===== config.mk =====
export PLATFORM = ihp-sg13g2
export DESIGN_NAME = div_unit_flat
export DESIGN_NICKNAME = d
export VERILOG_FILES = /design/src/rtl/div_pkg.sv /design/src/rtl/div_if.sv /design/src/rtl/div_unit.sv /design/src/flat_wrapper.sv
export SDC_FILE = /design/constraint.sdc
export NUM_CORES = 1
export LEC_CHECK = 0
export BUFFER_PORTS_ARGS = -buffer_cell sg13g2_buf_2
export CAP_MARGIN = 20
export CORE_UTILIZATION = 40
export DETAILED_ROUTE_END_ITERATION = 10
export HOLD_SLACK_MARGIN = 0.06
export SYNTH_ARGS = -nofsm -noshare
export SYNTH_HDL_FRONTEND = slang
export SYNTH_SLANG_ARGS = --single-unit
export TNS_END_PERCENT = 50

===== constraint.sdc =====
create_clock -name i_clk -period 4 [get_ports i_clk]
set_input_delay 1.2 -clock i_clk [delete_from_list [all_inputs] [get_ports i_clk]]
set_output_delay 1.2 -clock i_clk [all_outputs]
set_load 0.01 [all_outputs]

===== src/rtl/div_pkg.sv =====
// Shared types, constants and helpers for the iterative RV32M divider.
package div_pkg;

  localparam int unsigned DIV_XLEN  = 32;
  localparam int unsigned DIV_ITERS = 32;
  localparam int unsigned DIV_CNT_W = $clog2(DIV_ITERS);

  localparam logic [1:0] DIV_OP_DIV  = 2'b00;
  localparam logic [1:0] DIV_OP_DIVU = 2'b01;
  localparam logic [1:0] DIV_OP_REM  = 2'b10;
  localparam logic [1:0] DIV_OP_REMU = 2'b11;

  localparam logic [DIV_XLEN-1:0] DIV_ZERO_QUO = 32'hFFFF_FFFF;
  localparam logic [DIV_XLEN-1:0] INT_MIN      = 32'h8000_0000;

  typedef enum logic [1:0] {
    IDLE = 2'd0,
    CALC = 2'd1,
    DONE = 2'd2
  } div_state_e;

  // funct3[0] clear means the op treats operands as two's complement
  function automatic logic op_is_signed(input logic [1:0] i_op);
    return ~i_op[0];
  endfunction

  function automatic logic op_is_rem(input logic [1:0] i_op);
    return i_op[1];
  endfunction

  function automatic logic [DIV_XLEN-1:0] neg_if(input logic i_neg,
                                                 input logic [DIV_XLEN-1:0] i_val);
    return i_neg ? (~i_val + DIV_XLEN'(1)) : i_val;
  endfunction

endpackage


===== src/rtl/div_if.sv =====
// Request/response bundle between the operand-select stage and the divider.
interface div_if
  import div_pkg::*;
#(
  parameter int unsigned XLEN = DIV_XLEN
);

  logic            i_start;
  logic [1:0]      i_div_op;
  logic [XLEN-1:0] i_operand_a;
  logic [XLEN-1:0] i_operand_b;
  logic            i_flush;
  logic            o_ready;
  logic            o_valid;
  logic [XLEN-1:0] o_result;

  modport master (
    output i_start, i_div_op, i_operand_a, i_operand_b, i_flush,
    input  o_ready, o_valid, o_result
  );

  modport slave (
    input  i_start, i_div_op, i_operand_a, i_operand_b, i_flush,
    output o_ready, o_valid, o_result
  );

endinterface


===== src/rtl/div_unit.sv =====
// Iterative restoring divider for DIV/DIVU/REM/REMU: one quotient bit per cycle,
// divide-by-zero and signed overflow resolved at acceptance.
module div_unit
  import div_pkg::*;
#(
  parameter int unsigned XLEN = DIV_XLEN
) (
  input  logic i_clk,
  input  logic i_rst_n,
  div_if.slave bus
);

  div_state_e            r_state;
  div_state_e            w_state_nxt;
  logic [DIV_CNT_W-1:0]  r_cnt;
  logic                  r_is_rem;
  logic                  r_neg_quo;
  logic                  r_neg_rem;
  logic [XLEN-1:0]       r_divisor;
  logic [XLEN-1:0]       r_rem;
  logic [XLEN-1:0]       r_quo;
  logic [XLEN-1:0]       r_result;

  logic                  w_accept;
  logic                  w_signed;
  logic                  w_a_neg;
  logic                  w_b_neg;
  logic [XLEN-1:0]       w_mag_a;
  logic [XLEN-1:0]       w_mag_b;
  logic                  w_div_zero;
  logic                  w_overflow;
  logic [XLEN-1:0]       w_special_res;
  logic [XLEN:0]         w_shift;
  logic [XLEN:0]         w_trial;
  logic                  w_keep;
  logic [XLEN-1:0]       w_rem_nxt;
  logic [XLEN-1:0]       w_quo_nxt;
  logic [XLEN-1:0]       w_final_res;
  logic                  w_load;
  logic                  w_step;
  logic                  w_res_we;
  logic [XLEN-1:0]       w_res_d;

  // Acceptance-time decode of the request
  assign w_accept   = (r_state == IDLE) && bus.i_start && !bus.i_flush;
  assign w_signed   = op_is_signed(bus.i_div_op);
  assign w_a_neg    = w_signed && bus.i_operand_a[XLEN-1];
  assign w_b_neg    = w_signed && bus.i_operand_b[XLEN-1];
  assign w_mag_a    = neg_if(w_a_neg, bus.i_operand_a);
  assign w_mag_b    = neg_if(w_b_neg, bus.i_operand_b);
  assign w_div_zero = (bus.i_operand_b == '0);
  assign w_overflow = w_signed && (bus.i_operand_a == INT_MIN) && (bus.i_operand_b == '1);

  always_comb begin
    w_special_res = op_is_rem(bus.i_div_op) ? XLEN'(0) : INT_MIN;
    if (w_div_zero) begin
      w_special_res = op_is_rem(bus.i_div_op) ? bus.i_operand_a : DIV_ZERO_QUO;
    end
  end

  // Restoring step; a carry into the shifted top bit always means the divisor fits
  assign w_shift     = {r_rem, r_quo[XLEN-1]};
  assign w_trial     = w_shift - {1'b0, r_divisor};
  assign w_keep      = w_shift[XLEN] || !w_trial[XLEN];
  assign w_rem_nxt   = w_keep ? w_trial[XLEN-1:0] : w_shift[XLEN-1:0];
  assign w_quo_nxt   = {r_quo[XLEN-2:0], w_keep};
  assign w_final_res = r_is_rem ? neg_if(r_neg_rem, w_rem_nxt) : neg_if(r_neg_quo, w_quo_nxt);

  always_comb begin
    w_state_nxt = r_state;
    w_load      = 1'b0;
    w_step      = 1'b0;
    w_res_we    = 1'b0;
    w_res_d     = r_result;
    unique case (r_state)
      IDLE: begin
        if (w_accept) begin
          w_load = 1'b1;
          if (w_div_zero || w_overflow) begin
            w_state_nxt = DONE;
            w_res_we    = 1'b1;
            w_res_d     = w_special_res;
          end else begin
            w_state_nxt = CALC;
          end
        end
      end
      CALC: begin
        w_step = 1'b1;
        if (r_cnt == DIV_CNT_W'(DIV_ITERS - 1)) begin
          w_state_nxt = DONE;
          w_res_we    = 1'b1;
          w_res_d     = w_final_res;
        end
      end
      DONE:    w_state_nxt = IDLE;
      default: w_state_nxt = IDLE;
    endcase
    // Abort wins over everything, including the final CALC step
    if (bus.i_flush) begin
      w_state_nxt = IDLE;
      w_load      = 1'b0;
      w_step      = 1'b0;
      w_res_we    = 1'b0;
    end
  end

  always_ff @(posedge i_clk or negedge i_rst_n) begin
    if (!i_rst_n) begin
      r_state <= IDLE;
    end else begin
      r_state <= w_state_nxt;
    end
  end

  always_ff @(posedge i_clk or negedge i_rst_n) begin
    if (!i_rst_n) begin
      r_cnt     <= '0;
      r_is_rem  <= 1'b0;
      r_neg_quo <= 1'b0;
      r_neg_rem <= 1'b0;
      r_divisor <= '0;
      r_rem     <= '0;
      r_quo     <= '0;
      r_result  <= '0;
    end else begin
      if (w_load) begin
        r_cnt     <= '0;
        r_is_rem  <= op_is_rem(bus.i_div_op);
        r_neg_quo <= w_a_neg ^ w_b_neg;
        r_neg_rem <= w_a_neg;
        r_divisor <= w_mag_b;
        r_rem     <= '0;
        r_quo     <= w_mag_a;
      end else if (w_step) begin
        r_cnt <= r_cnt + DIV_CNT_W'(1);
        r_rem <= w_rem_nxt;
        r_quo <= w_quo_nxt;
      end
      if (w_res_we) begin
        r_result <= w_res_d;
      end
    end
  end

  assign bus.o_ready  = (r_state == IDLE);
  assign bus.o_valid  = (r_state == DONE);
  assign bus.o_result = r_result;

endmodule

===== src/flat_wrapper.sv =====
// flat-port wrapper written by rule: the top's interface ports become plain ports
module div_unit_flat import div_pkg::*;
#(
  parameter int unsigned XLEN = DIV_XLEN
)
  (i_clk, i_rst_n, bus_i_start, bus_i_div_op, bus_i_operand_a, bus_i_operand_b, bus_i_flush, bus_o_ready, bus_o_valid, bus_o_result);
  div_if #(.XLEN(XLEN)) bus_i ();
  input  logic i_clk;
  input  logic i_rst_n;
  input wire logic [$bits(bus_i.i_start)-1:0] bus_i_start;
  input wire logic [$bits(bus_i.i_div_op)-1:0] bus_i_div_op;
  input wire logic [$bits(bus_i.i_operand_a)-1:0] bus_i_operand_a;
  input wire logic [$bits(bus_i.i_operand_b)-1:0] bus_i_operand_b;
  input wire logic [$bits(bus_i.i_flush)-1:0] bus_i_flush;
  output wire logic [$bits(bus_i.o_ready)-1:0] bus_o_ready;
  output wire logic [$bits(bus_i.o_valid)-1:0] bus_o_valid;
  output wire logic [$bits(bus_i.o_result)-1:0] bus_o_result;
  assign bus_i.i_start = bus_i_start;
  assign bus_i.i_div_op = bus_i_div_op;
  assign bus_i.i_operand_a = bus_i_operand_a;
  assign bus_i.i_operand_b = bus_i_operand_b;
  assign bus_i.i_flush = bus_i_flush;
  assign bus_o_ready = bus_i.o_ready;
  assign bus_o_valid = bus_i.o_valid;
  assign bus_o_result = bus_i.o_result;
  div_unit #(.XLEN(XLEN)) u_core (.i_clk(i_clk), .i_rst_n(i_rst_n), .bus(bus_i));
endmodule

# [Word-level counts from Yosys, hierarchy flattened]
# Cells that the tools add are included.
[word_totals] wordCells=81 register_bits=138 out_inout_bits=34 input_bits=70
[op_classes] add_sub_neg=6 eq_ne=10 n_mux=34 bitwise_logic=6 reduce_logical=16
[op_table] operator="32-bit 2-to-1 mux" n=16
[op_table] operator="32-bit by 1-bit adder with 32-bit output, second input constant" n=4
[op_table] operator="32-bit inverter" n=4
[op_table] operator="32-bit == test, second input constant" n=2
[op_table] operator="32-bit one-hot mux with 2 select lines" n=1
[op_table] operator="33-bit by 32-bit subtractor with 33-bit output" n=1
[op_table] operator="32-bit zero test" n=1
[op_table] operator="5-bit 2-to-1 mux" n=2
[op_table] operator="1-bit 2-to-1 mux" n=9
[op_table] operator="2-bit 2-to-1 mux" n=4
[op_table] operator="1-bit logical AND" n=6
[op_table] operator="2-bit by 1-bit inequality test with 1-bit output, second input constant" n=3
[op_table] operator="3-bit by 2-bit inequality test with 1-bit output, second input constant" n=2
[op_table] operator="5-bit by 1-bit adder with 5-bit output, second input constant" n=1
[op_table] operator="5-bit == test, second input constant" n=1
[op_table] operator="5-bit AND reduction" n=1
[op_table] operator="2-bit one-hot mux with 2 select lines" n=1
[op_table] operator="2-bit nonzero test" n=2
[op_table] operator="2-bit by 1-bit == test with 1-bit output, second input constant" n=1
[op_table] operator="2-bit == test, second input constant" n=1
[op_table] operator="1-bit zero test" n=2
[op_table] operator="2-bit zero test" n=1
[op_table] operator="1-bit logical OR" n=2
[op_table] operator="1-bit one-hot mux with 2 select lines" n=1
[op_table] operator="other kinds (3)" n=3

# [Logic depth before layout (Yosys ltp)]
# Gate-level depths: netlist (run 1).
[logic_depth] ltp_word=10 depth_mapped=24 mapped_depth_nobuf=15

# [Least setup slack after synthesis (run 1)]
# Ideal clock, no wire load.
[synth_path] path_kind="input port to flip-flop" from="in bus_i_operand_a[2]" to="reg u_core.r_result[22], in the netlist u_core.bus.o_result[22]" required_time_ps=3881 slack_ps=380 setup_time_ps=119 t_arrival_ps=3501 path_stages=22 n_path_buf=9 path_cell_list="buf_4 > nor4_1 > and4_1 > buf_1 > and3_1 > buf_8 > nand3b_1 > buf_2 > or4_1 > buf_2 > or2_1 > buf_4 > nor3_1 > nand2_2 > nor4_1 > nor4_1 > a21oi_1 > nand2_1 > buf_4 > buf_8 > buf_4 > a21o_1"
[synth_via] elab_chain_cells=9 word_cells_on_any_way=10 classes_between="eq/ne: 2; mux: 4; reduce/logical: 4"
[synth_rtl] element="from (decl)" line_no="flat_wrapper.sv:12" source="input wire logic [$bits(bus_i.i_operand_a)-1:0] bus_i_operand_a;"
[synth_rtl] element="32-bit == test *" line_no="div_unit.sv:52" source="assign w_overflow = w_signed && (bus.i_operand_a == INT_MIN) && (bus.i_operand_b == '1);"
[synth_rtl] element="1-bit logical AND * (2 in series)" line_no="div_unit.sv:52"
[synth_rtl] element="1-bit logical OR *" line_no="div_unit.sv:79" source="if (w_div_zero || w_overflow) begin"
[synth_rtl] element="1-bit 2-to-1 mux" line_no="div_unit.sv:79"
[synth_rtl] element="1-bit 2-to-1 mux" line_no="div_unit.sv:77" source="if (w_accept) begin"
[synth_rtl] element="1-bit one-hot mux with 2 select lines" line_no="div_unit.sv:75" source="unique case (r_state)"
[synth_rtl] element="1-bit 2-to-1 mux" line_no="div_unit.sv:100" source="if (bus.i_flush) begin"
[synth_rtl] element="5-bit AND reduction (no source line) *"
[synth_rtl] element="to (signal assigned)" line_no="div_unit.sv:141" source="r_result <= w_res_d;"
[synth_rtl] element="to (decl)" line_no="div_unit.sv:22" source="logic [XLEN-1:0] r_result;"
# Every way passes the cells marked *; elsewhere a longest branch is shown, timed or not.
# A chain may end at the register's enable or synchronous reset.

# [Worst setup path after layout (run 1)]
[layout_path] from="in bus_i_operand_b[0]" to="reg u_core.r_result[31], in the netlist u_core.bus.o_result[31]"
[layout_via] elab_chain_cells=8 word_cells_on_any_way=14 classes_between="eq/ne: 2; mux: 8; reduce/logical: 4"
[layout_rtl] element="from (decl)" line_no="flat_wrapper.sv:13" source="input wire logic [$bits(bus_i.i_operand_b)-1:0] bus_i_operand_b;"
[layout_rtl] element="32-bit == test" line_no="div_unit.sv:52"
[layout_rtl] element="1-bit logical AND" line_no="div_unit.sv:52"
[layout_rtl] element="1-bit logical OR" line_no="div_unit.sv:79"
[layout_rtl] element="1-bit 2-to-1 mux" line_no="div_unit.sv:79"
[layout_rtl] element="1-bit 2-to-1 mux" line_no="div_unit.sv:77"
[layout_rtl] element="1-bit one-hot mux with 2 select lines" line_no="div_unit.sv:75"
[layout_rtl] element="1-bit 2-to-1 mux" line_no="div_unit.sv:100"
[layout_rtl] element="5-bit AND reduction (no source line)"
# Parallel ways exist; a longest one is shown, timed or not. The select of a mux whose other input is x is not followed.

==> results of run 1 <==
==> registers in the layout (all words and copies together) (netlist names), 2 cells and up <==
signal               count
u_core.bus.o_result     32
u_core.r_divisor        32
u_core.r_quo            32
u_core.r_rem            32
u_core.r_cnt             5
u_core.r_state           2
==> through the flow <==
stage                     worst slack, ps  cells
final                                 322   1792
after global routing                 58.7   1792
after CTS                             245   1789
after detailed placement            -57.4   1730
after global placement               40.6   1730
after floorplan                       380   1740
==> area by class of cell <==
class / instances / area [um^2] / share of cell area
Clock buffer: 49 / 1500 / 0.0631
Clock inverter: 10 / 54.4 / 0.00228
Inverter: 86 / 470 / 0.0197
Multi-Input combinational cell: 1260 / 13000 / 0.545
Sequential cell: 138 / 6760 / 0.284
Timing Repair Buffer: 249 / 2040 / 0.0858
==> per-layer routing <==
layer	GRT usage	wire (um)	vias to the layer above
Metal2	0.231	27400	5669
Metal3	0.141	22100	396
Metal4	0.00179	2560	5
Metal5	0	44	-
Metal1	-	-	6014
==> worst register-to-register path, stage delays in order (launching register included) <==
cell	delay, ps
dfrbpq_1	250
buf_1	200
nor2b_1	200
o21ai_1	160
a221oi_1	240
or3_1	150
o21ai_1	100
o21ai_1	330
o21ai_1	330
nor4_2	250
xnor2_1	210
nand2_1	140
or4_1	250
or4_1	230
mux2_1	140
nand3_1	130
a221oi_1	200
==> how the worst max path moves through the flow <==
stage                                  start  depth (start not counted)                      end  slack, ps
after CTS                   u_core.r_quo[31]                         17  u_core.bus.o_result[31]        240
after detailed placement  bus_i_operand_b[0]                         16  u_core.bus.o_result[23]        -60
final                     bus_i_operand_b[0]                         17  u_core.bus.o_result[31]        320
after global routing      bus_i_operand_b[0]                         17   u_core.bus.o_result[2]         60
after floorplan           bus_i_operand_a[2]                         22  u_core.bus.o_result[22]        380
after global placement    bus_i_operand_b[0]                         16  u_core.bus.o_result[23]         40
==> timing repair <==
action                     CTS  global route
hold buffers                 0             0
setup buffers                0             3
setup endpoints to repair    0             3
==> layout by cell type, fill, tap and decap left out, types with 28 or more instances in the layout <==
| master | n |
|---|---|
| nor2b_1 | 38 |
| nand2b_1 | 56 |
| a21oi_1 | 99 |
| nor4_1 | 28 |
| nor2_1 | 135 |
| buf_2 | 106 |
| a22oi_1 | 54 |
| buf_1 | 138 |
| nor3_1 | 49 |
| nand2_1 | 135 |
| o21ai_1 | 229 |
| xnor2_1 | 106 |
| inv_1 | 95 |
| dfrbpq_1 | 138 |
| a221oi_1 | 30 |
| a21o_1 | 32 |
| buf_8 | 34 |
| xor2_1 | 81 |
==> power groups by stage <==
stage	sequential [mW]	combinational (mW)	clock (mW)
6_report	2.75	4.03	1.74
2_1_floorplan	2.47	3.41	0
3_5_place_dp	2.76	3.96	0
3_3_place_gp	2.75	3.92	0
4_1_cts	2.75	3.99	1.74
5_1_grt	2.80	4.43	1.81
==> kinds of logic after synthesis <==
logic type / count (synthesis) / synth area share
and+or+nand+nor: 612 / 0.247
AOI/OAI and AO/OA: 446 / 0.197
buffers and inverters: 342 / 0.124
xor gates and xnor gates: 187 / 0.120
DFF: 138 / 0.300
muxes: 15 / 0.0121
==> qor.csv, run 1 <==
metric;value;unit
largest net degree at the start of global routing;17;
synthesized area per cell;13.0;um^2
clock latency at the later pin of the worst-skew pair;380;ps
Via Count;12100;
hold_ws;288;ps
Post-DP Area;22200;um^2
CTS tree;built;
NetSw;3.31;mW
H-tree levels;5;
skew final;13.6;ps
Core Rows;62;
share of post-route cells with drive strength above 1;0.103;
WHS Path Cells;2;
Slew Viols, Final;0;
Synth top cells by count;229 x o21ai_1, 169 x buf_1, 138 x dfrbpq_1;
Pwr Total;8.52;mW
Leak;2090;nW
ys flop type;dfrbpq_1;
cell with the most instances after synthesis;o21ai_1;
DR pass1 iterations;5;
vias per cell;6.74;
dominant cells by area after synthesis;dfrbpq_1 30%, o21ai_1 9.2%, xnor2_1 6.8%;
critical path class;primary input to flip-flop;
clock buffer depth;3;
relative slew slack;0.798;
Cell Pwr Density;358;nW/um^2
Core Box Area;55600;um^2
final wirelength;52100;um
Area Overhead vs Synth;5.65;%
hpwl dp;42000;um
ANT nets after route;0;
root buffer selected by CTS;buf_8;
FF-to-FF setup slack;340;ps
R2R depth;16;
Antenna Cells;0;
Startpoint Class;primary input;
Overflow after GRT;0;
synthesized flop and latch total;138;
peak fanout along the critical path;8;
Die W;272;um
Final Hold Fails;0;
IO Count;104;
initial core utilization;0.406;
R2R Path End;u_core.bus.o_result[31];
Synth cell types;37;
clock-pin slew on the worst setup and hold paths;30;ps
NumNets Final;1854;
CP top delay family;simple AND/OR/NAND/NOR gates;
RSZ-0062 raised after global routing;no;
Worst-Margin Slew;508;ps
clk sink count;138;
cell area after synthesis;22600;um^2
maxcap violations;0;
critical-path cell list;buf_2, nor4_2, and4_1, nand4_1, nor4_2, nand4_1, or3_1, nor2_2, nand3b_1, nor4_2, nor4_1, a21oi_1, nand2_1, buf_1, inv_2, nor2_1, a221oi_1;
die area;74200;um^2
All-Layer GR Usage;0.0912;
combinational share of power;0.474;
port bufs;103;
crit-path max cell delay;300;ps
Switching Fraction;0.388;
Synthesized Nets;1810;
Final GP Congestion;0.501;
first-pass GRT wire length;80000;um
worst hold start;u_core.r_divisor[17];
fill count;3552;
CP max stage cell;nor4_2;
failing checks;fanout limit;
DR WL/cell;29.1;um
max-fanout violation count;1;
area leader, netlist;dfrbpq_1;
antenna violations before repair;0;
TAP cells;0;
setup TNS;0;ps
clock power share;0.204;
Seq pwr share;0.322;
Residual DRC;0;
Most Frequent Cell on Critical Path;nor4_2;
TritonCTS Buffers;49;
die height;272;um
final setup fails;0;
Pint;5.21;mW
Critical Path RT;4230;ps
Worst R2R Start;u_core.r_divisor[0];
Worst Setup End Kind;flip-flop;
post-cts sizing count;0;
outcome;finished, violations left;
Tightest Hold Check Type;flip-flop to flip-flop;
Warnings, synthesis;1;
final worst-path cycle share;0.920;
min Tclk post-route;3680;ps
crit path DAT;3910;ps
number of global-route vias before repair;11800;
Fmax;0.272;GHz
post-synthesis sequential area ratio;0.300;
number of standard cells after synthesis;1740;
WP buf/inv;3;
fin area;23800;um^2
Iteration-0 DRC Markers;914;
final core utilization;0.429;
Hold EP;u_core.r_divisor[17];
Max IR drop VDD;19.4;mV
area share of the largest cell type after synthesis;0.300;
No activity file was read; power rests on OpenSTA's default activity.
==> run 2, diff against run 1 <==
--- a/config.mk
+++ b/config.mk
@@ -9,6 +9,7 @@
 export CAP_MARGIN = 20
 export CORE_UTILIZATION = 40
 export DETAILED_ROUTE_END_ITERATION = 10
+export GPL_TIMING_DRIVEN = 0
 export HOLD_SLACK_MARGIN = 0.06
 export SYNTH_ARGS = -nofsm -noshare
 export SYNTH_HDL_FRONTEND = slang
==> run 2 against run 1 <==
Effect of this change:
- the flow still finishes with violations (fanout limit)
- power is 6.4% higher
- sequential share of layout area is 2.0 points lower
- non-clock buffer count is 185 higher
- critical path depth is 7 higher
- count of clock-buffer cells in the layout stayed put
- die area stayed put
- combinational power is 21% higher
- register-to-register slack worse by 140 ps
==> qor.csv, run 2 (same netlist as run 1, synthesis figures left out) <==
metric;value;unit;change
outcome;finished, violations left;;
failing checks;fanout limit;;
Leak;2000;nW;-4.1%
crit path DAT;4130;ps;+220 ps
DR WL/cell;30.8;um;+6.1%
initial core utilization;0.406;;unchanged
commonest non-fill, non-tap cell in the layout;buf_1;;
skew final;10.9;ps;-2.63 ps
CTS tree;built;;
Startpoint Class;primary input;;
DR pass1 iterations;7;;+2
IO Count;104;;unchanged
Metal3 Usage GRT;0.177;;+0.0363
final setup fails;0;;unchanged
max-fanout violation count;1;;unchanged
relative slew slack;0.832;;+0.0340
clk sink count;138;;unchanged
maxcap violations;0;;unchanged
root buffer selected by CTS;buf_8;;
Core Rows;62;;unchanged
number of global-route vias before repair;12800;;+8.3%
fill count;3468;;-2.4%
die height;272;um;unchanged
H-tree levels;5;;unchanged
dpl ws;-733;ps;-675 ps
CTS Hold Bufs;0;;unchanged
port bufs;67;;-35%
Overflow after GRT;0;;unchanged
Final Hold Fails;0;;unchanged
WHS Path Cells;2;;unchanged
clock-pin slew on the worst setup and hold paths;30;ps;about the same
All-Layer GR Usage;0.107;;+0.0154
critical path class;primary input to flip-flop;;
vias per cell;6.66;;-1.2%
Core Box Area;55600;um^2;unchanged
worst hold start;u_core.bus.o_result[24];;
clock buffer depth;3;;unchanged
commonest cells after routing, fill and taps aside;268 x buf_1, 229 x o21ai_1, 138 x dfrbpq_1, 135 x nor2_1, 135 x nand2_1;;
Pwr Total;9.07;mW;+6.4%
critical-path cell list;buf_4, nor4_2, and4_1, buf_4, nand4_1, nor4_2, nand4_1, buf_2, or3_1, nor2_2, nand3b_1, buf_4, nor4_2, buf_2, buf_2, nand2_1, buf_4, a21oi_2, buf_8, buf_8, buf_2, o21ai_1, a221oi_1, a21o_1;;
Slew Viols, Final;0;;unchanged
Iteration-0 DRC Markers;1062;;+16%
hpwl dp;49200;um;+17%
final wirelength;61000;um;+17%
clock latency at the later pin of the worst-skew pair;380;ps;about the same
TAP cells;0;;unchanged
grt Metal2 use;0.250;;+0.0195
GRT Max-Usage Layer;Metal2;;
share of post-route cells with drive strength above 1;0.123;;+0.0197
peak fanout along the critical path;8;;unchanged
min Tclk post-route;3880;ps;+201 ps
FF-to-FF setup slack;200;ps;-140 ps
Hold EP;u_core.bus.o_result[24];;
crit-path max cell delay;210;ps;-90 ps
R2R depth;25;;+9
final worst-path cycle share;0.970;;+0.0503
WP buf/inv;10;;+7
Max IR drop VDD;9.70;mV;-50%
Metal4 usage;0.00600;;+0.00421
Final GP Congestion;0.514;;+2.4%
CP top delay family;simple AND/OR/NAND/NOR gates;;
Residual DRC;0;;unchanged
Cell Pwr Density;354;nW/um^2;-0.88%
first-pass GRT wire length;91300;um;+14%
Worst R2R Start;u_core.r_rem[11];;
Area Overhead vs Synth;13.5;%;
ANT nets after route;0;;unchanged
Via Count;13200;;+9.0%
die area;74200;um^2;unchanged
NumNets Final;2039;;+10%
Antenna Cells;0;;unchanged
antenna violations before repair;0;;unchanged
Worst-Margin Slew;422;ps;-85.2 ps
Tightest Hold Check Type;flip-flop to flip-flop;;
R2R Path End;u_core.bus.o_result[28];;
Critical Path RT;4250;ps;+20 ps
largest net degree at the start of global routing;17;;unchanged
Die W;272;um;unchanged
Final WS setup;120;ps;-201 ps
Worst Setup End Kind;flip-flop;;
Fmax;0.258;GHz;-5.2%
TritonCTS Buffers;49;;unchanged
CP max stage cell;and4_1;;
final core utilization;0.460;;+0.0317
run 2: how the worst max path moves through the flow:
stage,from,cells past startpoint,endpoint,slack (ps)
6_report,bus_i_operand_b[1],24,u_core.bus.o_result[26],120
5_1_grt,u_core.r_rem[11],25,u_core.bus.o_result[28],-20
4_1_cts,bus_i_operand_b[1],24,u_core.bus.o_result[26],20
3_5_place_dp,bus_i_operand_b[1],22,u_core.bus.o_result[10],-730
3_3_place_gp,bus_i_operand_b[1],21,u_core.bus.o_result[12],-310
2_1_floorplan,bus_i_operand_a[2],22,u_core.bus.o_result[22],380
run 2: worst reg2reg max path, delay by kind of cell (launching register included):
kind | cells | stage delay [ps]
compound gates | 3 | 490
xor+xnor | 1 | 190
buf+inv | 10 | 1150
flops | 1 | 200
mux | 1 | 200
simple gates | 10 | 1420
run 2: area by class of cell:
cell class,count,area [um^2],share of cell area
multi-input combinational,1260,13000,0.509
sequential,138,6760,0.264
clock buffer,49,1500,0.0588
inverter,86,470,0.0184
buffer,256,2330,0.0911
clock inverter,10,54.4,0.00213
timing repair buffer,178,1450,0.0565
run 2: metrics by stage:
stage	hold WS, ps	instances	setup TNS [ps]	area, um^2
2_1_floorplan	278	1740	0	22600
3_3_place_gp	275	1807	-6450	23200
3_5_place_dp	285	1903	-14960	23900
4_1_cts	292	1965	0	25500
5_1_grt	309	1977	-25.5	25600
6_report	298	1977	0	25600
run 2: per-layer routing:
layer	share of wire	vias to the layer above	wire (um)
Metal5	0.00067	-	41
Metal3	0.46	585	27800
Metal1	-	6387	-
Metal2	0.47	6190	28900
Metal4	0.069	13	4220
run 2: where the power goes:
part	switching [mW]	internal, mW
clock network	0.545	1.19
logic	2.91	1.95
registers	0.0811	2.39
run 2: what timing repair did:
item	in CTS	in global routing
setup buffers	3	12
pin swaps	2	10
hold endpoints to repair	0	0
setup endpoints to repair	20	23
resized for setup	6	7
==> run 3, diff against run 2 <==
==> constraint.sdc (replaced) <==
create_clock -name i_clk -period 4.2 [get_ports i_clk]
set_input_delay 1.26 -clock i_clk [delete_from_list [all_inputs] [get_ports i_clk]]
set_output_delay 1.26 -clock i_clk [all_outputs]
set_load 0.01 [all_outputs]
==> run 3 against run 2 <==
Effect of this change:
- the flow still finishes with violations (fanout limit)
- non-clock buffer count decreased by 10
- power shrank 5.4%
- sequential share of layout area rose by 0.12 points
- die area unchanged
- combinational power decreased by 6.2%
- sequential power decreased by 5%
- clock power shrank 5%
- register-to-register slack better by 40 ps
- clock skew is 1.4 ps higher
==> qor.csv, run 3 (same netlist as run 1, synthesis figures left out) <==
metric;value;unit;change
die height;272;um;unchanged
failing checks;fanout limit;;
Iteration-0 DRC Markers;1056;;-0.56%
maxcap violations;0;;unchanged
clock latency at the later pin of the worst-skew pair;380;ps;about the same
share of post-route cells with drive strength above 1;0.120;;-0.00243
Startpoint Class;primary input;;
first-pass GRT wire length;91200;um;about the same
vias per cell;6.66;;about the same
DR pass1 iterations;5;;-2
hpwl dp;49200;um;unchanged
root buffer selected by CTS;buf_8;;
initial core utilization;0.406;;unchanged
number of global-route vias before repair;12800;;-0.12%
CP endpoint;u_core.bus.o_result[26];;
commonest non-fill, non-tap cell in the layout;buf_1;;
largest net degree at the start of global routing;17;;unchanged
Core Box Area;55600;um^2;unchanged
clk sink count;138;;unchanged
Cell Pwr Density;337;nW/um^2;-5.0%
Area Overhead vs Synth;13.0;%;
ANT nets after route;0;;unchanged
Max IR drop VDD;9.09;mV;-6.3%
Via Count;13100;;-0.49%
crit path DAT;4330;ps;+200 ps
Antenna Cells;0;;unchanged
max-fanout violation count;1;;unchanged
peak fanout along the critical path;8;;unchanged
Worst R2R Start;u_core.r_rem[11];;
NumNets Final;2029;;-0.49%
clock buffer depth;3;;unchanged
fill count;3468;;unchanged
Pwr Total;8.57;mW;-5.4%
Die W;272;um;unchanged
final worst-path cycle share;0.971;;
Final Instance Count excl. Fillers;1967;;-0.51%
port bufs;67;;unchanged
IO Count;104;;unchanged
Worst Setup End Kind;flip-flop;;
outcome;finished, violations left;;
CTS tree;built;;
Pint;5.22;mW;-5.5%
antenna violations before repair;0;;unchanged
R2R Path End;u_core.bus.o_result[28];;
Tightest Hold Check Type;flip-flop to flip-flop;;
R2R depth;24;;-4.0%
Slew Viols, Final;0;;unchanged
die area;74200;um^2;unchanged
H-tree levels;5;;unchanged
hold_ws;298;ps;-0.0850 ps
TritonCTS Buffers;49;;unchanged
Overflow after GRT;0;;unchanged
Leak;2010;nW;+0.32%
relative slew slack;0.862;;+0.0301
skew final;12.4;ps;+1.43 ps
RSZ-0062 raised after global routing;yes;;
Worst-Margin Slew;347;ps;-75.5 ps
final setup fails;0;;unchanged
Core Rows;62;;unchanged
final wirelength;60800;um;-0.35%
clock power share;0.194;;+0.002
Final Hold Fails;0;;unchanged
Critical Path RT;4450;ps;+200 ps
commonest cells after routing, fill and taps aside;262 x buf_1, 229 x o21ai_1, 138 x dfrbpq_1, 135 x nor2_1, 135 x nand2_1;;
Final GP Congestion;0.514;;unchanged
min Tclk post-route;4080;ps;
DR WL/cell;30.9;um;+0.16%
Switching Fraction;0.391;;+0.000498
FF-to-FF setup slack;240;ps;+40 ps
Seq pwr share;0.274;;+0.002
clock-pin slew on the worst setup and hold paths;20;ps;about the same
critical path class;primary input to flip-flop;;
CTS Hold Bufs;0;;unchanged
Residual DRC;0;;unchanged
NetSw;3.35;mW;-5.3%
TAP cells;0;;unchanged
combinational share of power;0.532;;-0.004
Fmax;0.245;GHz;
All-Layer GR Usage;0.107;;-0.000129
setup TNS;0;ps;unchanged
CP Launch Point;bus_i_operand_b[1];;
Inst Count DP;1903;;unchanged
[run 3: layer usage]
metal | vias up | global-route usage | routed length, um
Metal2 | 6133 | 0.250 | 28600
Metal5 | - | 0 | 82
Metal4 | 12 | 0.00588 | 4370
Metal3 | 598 | 0.177 | 27800
Metal1 | 6367 | - | -
[run 3: per-stage QoR]
step / util / setup WS [ps] / area [um^2]
global route: 0.458 / -12.3 / 25500
floorplan: - / 520 / 22600
finish: 0.458 / 122 / 25500
detailed placement: 0.429 / -593 / 23900
CTS: 0.458 / 38.3 / 25400
global placement: 0.417 / -167 / 23200
[run 3: how the worst min path moves through the flow]
| stage | to | slack (ps) | from | depth (start not counted) |
|---|---|---|---|---|
| final | u_core.bus.o_result[25] | 300 | u_core.bus.o_result[25] | 2 |
| after global routing | u_core.bus.o_result[19] | 310 | u_core.bus.o_result[19] | 2 |
| after CTS | u_core.bus.o_result[19] | 290 | u_core.bus.o_result[19] | 2 |
| after detailed placement | u_core.bus.o_result[19] | 290 | u_core.bus.o_result[19] | 2 |
| after global placement | u_core.bus.o_result[19] | 280 | u_core.bus.o_result[19] | 2 |
| after floorplan | u_core.r_rem[31] | 280 | u_core.r_rem[31] | 2 |
[run 3: power groups by stage]
stage | sequential [mW] | clock, mW | combinational (mW)
floorplan | 2.35 | 0 | 3.25
global route | 2.37 | 1.73 | 4.95
finish | 2.35 | 1.66 | 4.56
global placement | 2.36 | 0 | 4.26
detailed placement | 2.36 | 0 | 4.45
CTS | 2.35 | 1.66 | 4.48
[run 3: area by class of cell]
| class | count | area (um^2) | area share |
|---|---|---|---|
| Multi-Input combinational cell | 1260 | 13000 | 0.510 |
| Sequential cell | 138 | 6760 | 0.265 |
| Buffer | 256 | 2330 | 0.0915 |
| Clock buffer | 49 | 1500 | 0.0590 |
| Timing Repair Buffer | 168 | 1360 | 0.0532 |
| Inverter | 86 | 470 | 0.0184 |
| Clock inverter | 10 | 54.4 | 0.00214 |
[run 3: what timing repair did]
item / CTS / global route
pin swaps: 1 / 3
setup endpoints to repair: 9 / 21
resized for setup: 1 / 7
setup buffers: 2 / 3
[run 3: critical path, cell delays in order]
cell and delay (ps):
buf_4 80, nor4_2 180, and4_1 220, buf_4 110
nand4_1 130, nor4_2 240, nand4_1 210, buf_2 160
or3_1 170, nor2_2 90, nand3b_1 100, buf_4 100
nor4_2 130, buf_2 140, buf_2 120, nand2_1 70
buf_4 100, a21oi_2 80, buf_8 100, buf_8 80
buf_2 140, o21ai_1 80, a221oi_1 130, a21o_1 120
